$ cat src/rtl/sub8bc2_stream_pkg.sv
// rtl/sub8bc2_stream_pkg.sv - shared saturation constants and element-count defaults
package sub8bc2_stream_pkg;

  localparam int DATA_W_DFLT  = 8;
  localparam int N_ELEMS_DFLT = 25;
  localparam int CNT_W_DFLT   = 5;

  // Largest positive two's-complement value of width w (0111..1), shared with the adder.
  function automatic logic [31:0] sat_max(input int w);
    return (32'd1 << (w - 1)) - 32'd1;
  endfunction

  // Most negative two's-complement value of width w (1000..0).
  function automatic logic [31:0] sat_min(input int w);
    return 32'd1 << (w - 1);
  endfunction

  typedef struct packed {
    logic ovf;
    logic last;
  } s2_flags_t;

endpackage

$ cat src/rtl/sub_sat_core.sv
// rtl/sub_sat_core.sv - combinational saturating a-b with overflow flag
module sub_sat_core
  import sub8bc2_stream_pkg::*;
#(
  parameter int W = DATA_W_DFLT
) (
  input  logic [W-1:0] a_i,
  input  logic [W-1:0] b_i,
  output logic [W-1:0] diff_o,
  output logic         ovf_o
);

  localparam logic [W-1:0] MAX_V = W'(sat_max(W));
  localparam logic [W-1:0] MIN_V = W'(sat_min(W));

  logic [W-1:0] raw;
  logic         pos_ovf;
  logic         neg_ovf;

  // Direct subtraction: negating b first would overflow for b = MIN_V.
  assign raw     = a_i - b_i;
  assign pos_ovf = !a_i[W-1] &&  b_i[W-1] &&  raw[W-1];
  assign neg_ovf =  a_i[W-1] && !b_i[W-1] && !raw[W-1];
  assign ovf_o   = pos_ovf || neg_ovf;

  always_comb begin
    diff_o = raw;
    if (pos_ovf) diff_o = MAX_V;
    else if (neg_ovf) diff_o = MIN_V;
  end

endmodule

$ cat src/rtl/sub8bc2_stream.sv
// rtl/sub8bc2_stream.sv - two-stage streaming saturating subtractor with matrix tracking
module sub8bc2_stream
  import sub8bc2_stream_pkg::*;
#(
  parameter int DATA_W  = DATA_W_DFLT,
  parameter int N_ELEMS = N_ELEMS_DFLT,
  parameter int CNT_W   = CNT_W_DFLT
) (
  input  logic              clk,
  input  logic              rst_n,
  input  logic              in_valid,
  output logic              in_ready,
  input  logic [DATA_W-1:0] in_a,
  input  logic [DATA_W-1:0] in_b,
  output logic              out_valid,
  input  logic              out_ready,
  output logic [DATA_W-1:0] out_diff,
  output logic              out_ovf,
  output logic              out_last,
  output logic              mat_ovf,
  output logic [CNT_W-1:0]  elem_idx
);

  localparam logic [CNT_W-1:0] LAST_IDX = CNT_W'(N_ELEMS - 1);

  logic              s1_valid_q, s1_valid_d;
  logic [DATA_W-1:0] s1_a_q, s1_b_q;
  logic              s2_valid_q, s2_valid_d;
  logic [DATA_W-1:0] diff_q;
  s2_flags_t         flags_q;
  logic [CNT_W-1:0]  idx_q;
  logic              mat_q, mat_d;
  logic [CNT_W-1:0]  cnt_q, cnt_d;

  logic              s2_free, in_fire, s2_load;
  logic [DATA_W-1:0] core_diff;
  logic              core_ovf;

  sub_sat_core #(.W(DATA_W)) u_core (
    .a_i    (s1_a_q),
    .b_i    (s1_b_q),
    .diff_o (core_diff),
    .ovf_o  (core_ovf)
  );

  // S2 can take a new element when empty or when its current one leaves this cycle.
  assign s2_free  = !s2_valid_q || out_ready;
  assign in_ready = !s1_valid_q || s2_free;
  assign in_fire  = in_valid && in_ready;
  assign s2_load  = s1_valid_q && s2_free;

  always_comb begin
    s1_valid_d = s1_valid_q;
    s2_valid_d = s2_valid_q;
    cnt_d      = cnt_q;
    mat_d      = mat_q;
    if (in_fire) s1_valid_d = 1'b1;
    else if (s2_load) s1_valid_d = 1'b0;
    if (s2_load) begin
      s2_valid_d = 1'b1;
      cnt_d      = (cnt_q == LAST_IDX) ? '0 : cnt_q + CNT_W'(1);
      mat_d      = (cnt_q == '0) ? core_ovf : (mat_q || core_ovf);
    end else if (out_ready) begin
      s2_valid_d = 1'b0;
    end
  end

  always_ff @(posedge clk or negedge rst_n) begin
    if (!rst_n) begin
      s1_valid_q <= 1'b0;
      s1_a_q     <= '0;
      s1_b_q     <= '0;
      s2_valid_q <= 1'b0;
      diff_q     <= '0;
      flags_q    <= '0;
      idx_q      <= '0;
      mat_q      <= 1'b0;
      cnt_q      <= '0;
    end else begin
      s1_valid_q <= s1_valid_d;
      s2_valid_q <= s2_valid_d;
      cnt_q      <= cnt_d;
      mat_q      <= mat_d;
      if (in_fire) begin
        s1_a_q <= in_a;
        s1_b_q <= in_b;
      end
      if (s2_load) begin
        diff_q       <= core_diff;
        flags_q.ovf  <= core_ovf;
        flags_q.last <= (cnt_q == LAST_IDX);
        idx_q        <= cnt_q;
      end
    end
  end

  assign out_valid = s2_valid_q;
  assign out_diff  = diff_q;
  assign out_ovf   = flags_q.ovf;
  assign out_last  = flags_q.last;
  assign mat_ovf   = mat_q;
  assign elem_idx  = idx_q;

endmodule
$ cat config.mk
export PLATFORM = asap7
export DESIGN_NAME = sub8bc2_stream
export DESIGN_NICKNAME = d
export VERILOG_FILES = /design/src/rtl/sub8bc2_stream_pkg.sv /design/src/rtl/sub_sat_core.sv /design/src/rtl/sub8bc2_stream.sv
export SDC_FILE = /design/constraint.sdc
export NUM_CORES = 1
export LEC_CHECK = 0
export BUFFER_PORTS_ARGS = -buffer_cell BUFx3_ASAP7_75t_R
export CAP_MARGIN = 30
export CORE_AREA = 1 1 9.7 9.9
export CORNER = BC
export CTS_CLUSTER_DIAMETER = 50
export DETAILED_ROUTE_END_ITERATION = 10
export DIE_AREA = 0 0 10.7 10.9
export PLACE_DENSITY = 0.74
export SETUP_SLACK_MARGIN = 40.0
export SLEW_MARGIN = 20
export SYNTH_ARGS = -nofsm -noshare
export SYNTH_HDL_FRONTEND = slang
export SYNTH_SLANG_ARGS = --single-unit
export TNS_END_PERCENT = 5
$ cat constraint.sdc
# times in ps, capacitances in fF
create_clock -name clk -period 405 [get_ports clk]
set_clock_uncertainty 15 [all_clocks]
set_input_delay 40.5 -clock clk [delete_from_list [all_inputs] [get_ports clk]]
set_output_delay 40.5 -clock clk [all_outputs]
set_load 1 [all_outputs]
After elaboration in Yosys (flattened, before gate mapping)
Cells that the tools add are included.

Input bits: 20. Bits in registers: 39.

Reductions and logical operators: 18. Multiplexer cells: 8. Add/subtract/negate cells: 2. Equal/unequal tests: 1.

Operators with widths (number): 8-bit two-way mux (2); 8-bit subtractor (1); 1-bit logical AND (6); 5-bit by 1-bit adder with 5-bit output (second input constant) (1); 5-bit == test (second input constant) (1); 1-bit logical NOT (5); 5-bit logical NOT (1); 1-bit two-way mux (5); 5-bit two-way mux (1); 1-bit logical OR (4); 2-bit nonzero test (2).

Logic depth before layout (Yosys ltp)
Word-level depth: 6. Mapped depth: 8. Depth with buffers taken out: 8.

Cells and area by module
Synthesis repeated with hierarchy kept, for this count alone.

Cell total of the unflattened synthesis: 240. Area, all modules: 33.636 µm².

Modules (own cells, without submodules): sub8bc2_stream (instances 1, area each 27.075 µm², cells an instance 181, sequential area each 14.784 µm²); sub_sat_core (instances 1, area each 6.561 µm², cells an instance 59, sequential area each 0.000 µm²).

Least setup slack after synthesis
Ideal clock, no wire load.

Path kind: register -> register. From: reg s1_b_q[0]. To: reg diff_q[6] (netlist: out_diff[6]). Library setup time: 14.9 ps. Slack: 175.9 ps. Required time: 375.1 ps. Cell stages (with the launch flop): 9. Period minus slack after synthesis: 229.1 ps. Data arrival time: 199.3 ps. Path through: DFFASRHQNx1 INVx1 AND2x2 FAx1 MAJx2 MAJx2 OR4x1 AND5x1 AO221x2.

Cells in the longest elaborated chain, start to end: 5. Elaborated cells on any way between the ends: 6.

RTL lines: from (decl) (line sub8bc2_stream.sv:27) `logic [DATA_W-1:0] s1_a_q, s1_b_q;`; from (signal assigned) (line sub8bc2_stream.sv:86) `s1_b_q <= in_b;`; 8-bit subtractor * (line sub_sat_core.sv:21) `assign raw = a_i - b_i;`; 1-bit logical NOT (line sub_sat_core.sv:23) `assign neg_ovf = a_i[W-1] && !b_i[W-1] && !raw[W-1];`; 1-bit logical AND (line sub_sat_core.sv:23); 8-bit two-way mux (line sub_sat_core.sv:29) `else if (neg_ovf) diff_o = MIN_V;`; 8-bit two-way mux * (line sub_sat_core.sv:28) `if (pos_ovf) diff_o = MAX_V;`; to (signal assigned) (line sub8bc2_stream.sv:89) `diff_q <= core_diff;`; to (decl) (line sub8bc2_stream.sv:29) `logic [DATA_W-1:0] diff_q;`.

Mark *: on every way between the ends. The rest lies on a longest branch, timed or not. A chain may end at the register's enable or synchronous reset.

Final worst setup path
Same ends and word-level chain as after synthesis.

==> flow_summary.json <==
{
  "status": "complete, no violations",
  "totalWireLength_um": 510,
  "gr-total-overflow": 0,
  "cts_root_buffer": "BUFx2",
  "place_hpwl_um": 389,
  "wire_per_inst_um": 1.33,
  "ys_types": 34,
  "cts_buffers": 5,
  "setup_viol": 0,
  "first_global_vias": 1983,
  "period_share_pct": 59.3,
  "hold_viol_final": 0,
  "design.die.area_um2": 117,
  "post_cts_resized": 0,
  "p_total_mw": 0.553,
  "vias": 2159,
  "clk_pin_slew_ps": 27,
  "diodes": 0,
  "worst_pin_slew_ps": 105,
  "critPathLaunchType": "register",
  "worstSetupPathType": "reg -> reg",
  "clockBufferDepth": 2,
  "endpoint_kind": "register",
  "drt-initial-drc-count": 38,
  "vdd_drop_max_v": 0.00260,
  "gp_routability_congestion": 0.528,
  "required_ps": 417,
  "timing.final.crit_period_ps": 240,
  "crit_top_cell": "MAJx2",
  "port_buffers": 37,
  "drc": 0,
  "netlist_area_um2": 32.9,
  "path_max_fanout": 4,
  "synthCells": 230,
  "drive_gt1_share_pct": 33.8,
  "design_area_um2": 41.0,
  "fin_nets": 340,
  "postCtsHoldBufs": 18,
  "h-tree-depth": 2,
  "grt_pass1_wl_um": 865,
  "die_y_um": 10.9,
  "cts.sinks": 39,
  "drtAntennaViolNets": 0,
  "area_growth_syn_to_layout_pct": 24.6,
  "grt_max_degree": 40,
  "viasPerCell": 5.62,
  "maxCapViolations": 0,
  "rsz0062_at_grt": "false",
  "critPathMaxStageDelay_ps": 52,
  "clock.fmax_mhz": 4160,
  "seq_area_frac_synth_pct": 44.9,
  "syn_avg_cell_area_um2": 0.143,
  "num_io_pins": 38,
  "maxSlewViolCount": 0,
  "nFillCells": 438,
  "start_util_pct": 44.1,
  "placed_area_um2": 38.9,
  "yosysWarnings": 1,
  "ys_ff_latch": 39,
  "cts_tree": "done",
  "track_usage_pct": 5.56,
  "worstPathCellList": "INVx1, AND2x2, FAx1, MAJx2, MAJx2, OR4x1, AND5x1, AO221x2",
  "chipWidth_um": 10.7,
  "worstPathArrival_ps": 252,
  "rows": 32,
  "worstSkewPairLatency_ps": 39,
  "cts_setup_buffers": 0,
  "firstDrtPassIters": 3,
  "coreArea_um2": 74.6,
  "power_leakage_nw": 20.0,
  "hold_class": "in -> reg",
  "relSlewSlack_pct": 67.1,
  "final.setup.tns_ps": 0,
  "critPathSlowestCell": "DFFASRHQNx1",
  "power.density_mw_per_mm2": 13500
}
[synth_stat cells (all sizes together)]
library cell / n / area (um2)
AND2: 10 / 0.933
AND3: 6 / 0.525
AND4: 3 / 0.306
AND5: 3 / 0.350
AO21: 22 / 1.92
AO211: 1 / 0.233
AO22: 3 / 0.394
AO221: 3 / 0.481
AO31: 1 / 0.233
AOI21: 4 / 0.467
AOI211: 2 / 0.350
AOI22: 5 / 0.729
AOI221: 1 / 0.204
BUF: 11 / 0.831
DFFASRHQN: 39 / 14.8
FA: 1 / 0.204
INV: 35 / 1.57
MAJ: 3 / 0.394
NAND2: 11 / 0.962
NOR2: 20 / 1.75
NOR3: 1 / 0.160
OA21: 7 / 0.714
OA211: 3 / 0.350
OAI21: 6 / 0.700
OR2: 5 / 0.437
OR3: 8 / 0.700
OR4: 3 / 0.306
OR5: 1 / 0.117
TIEHI: 1 / 0.0437
XNOR2: 9 / 1.44
XOR2: 2 / 0.321
[worst max-delay path, delay by kind of cell, from the launching register on]
kind,cells,cell delay (ps)
AOI/OAI and AO/OA,1,21
DFF,1,52
buffers and inverters,1,10
adders and majority gates,3,68
and+or+nand+nor,3,61
[kinds of logic (layout without fill, tap and decap cells)]
family          Yosys count  after routing  synth area share, %
compound gates           58             58                 20.6
xor+xnor                 11             11                 5.36
fa+ha+maj                 4              4                 1.82
buf+inv                  46             98                 7.31
flops                    39             39                 44.9
other cells               1             39                0.133
simple gates             71             71                 19.9
[layout make-up]
type	count	area, um2	share of cell area, %
repair buffers	55	4.55	11.1
flip-flops and latches	39	14.8	36.0
clock inverters	1	0.0729	0.178
multi-input cells	144	15.7	38.3
inverters	35	1.57	3.84
clock buffers	7	0.773	1.88
tie cells	39	1.71	4.16
well taps	64	1.87	4.55
[sequential cells by signal (all words and copies together) (netlist names)]
signal and count:
s1_valid_q 1, cnt_q 5, mat_ovf 1, elem_idx 5, out_valid 1, s1_a_q 8, out_ovf 1, s1_b_q 8
out_diff 8, out_last 1
[layout by cell type (no fill, tap or decap), drive strengths merged, types with 4 or more instances in the layout]
cell type  synthesis  layout
NOR2              20      20
OA21               7       7
XNOR2              9       9
BUF               11      62
TIEHI              1      39
AOI22              5       5
AND3               6       6
NAND2             11      11
OR2                5       5
AO21              22      22
DFFASRHQN         39      39
AOI21              4       4
AND2              10      10
INV               35      36
OR3                8       8
OAI21              6       6
[layer usage]
| metal | part of all wire (%) | routed length (um) | vias to the layer above | global-route usage, % |
|---|---|---|---|---|
| M1 | - | - | 902 | - |
| M2 | 42 | 212 | 1157 | 13.1 |
| M3 | 46 | 235 | 80 | 10.1 |
| M4 | 8.2 | 42 | 20 | 2.20 |
| M5 | 3.7 | 19 | 0 | 2.16 |
| M6 | 0 | 0 | 0 | 0 |
| M7 | 0 | 0 | - | 0 |
[final timing paths]
check	start	to	slack, ps	cells after the start
worst max-delay path	s1_b_q[0]	out_diff[6]	165	8
worst min-delay path	out_ready	out_valid	2	3
worst max register to register	s1_b_q[0]	out_diff[6]	165	8
worst min register to register	out_diff[0]	out_diff[0]	23	1
max in group asynchronous	rst_n	out_diff[4]	348	2
min in group asynchronous	rst_n	s1_a_q[6]	5	2
[report_power, final]
part | switching [mW] | internal, mW
Combinational | 0.100 | 0.135
Sequential | 0.0430 | 0.180
Clock | 0.0487 | 0.0459
[per-stage QoR]
stage | std cells | util (%) | hold WS (ps) | setup slack [ps]
global placement | 358 | 52.1 | 23.5 | 173
global route | 384 | 54.9 | 0.0650 | 156
detailed placement | 358 | 52.1 | 23.8 | 170
CTS | 384 | 54.9 | 1.09 | 165
floorplan | 268 | - | 8.60 | 176
finish | 384 | 54.9 | 2.09 | 165
No activity file was read; power rests on OpenSTA's default activity.
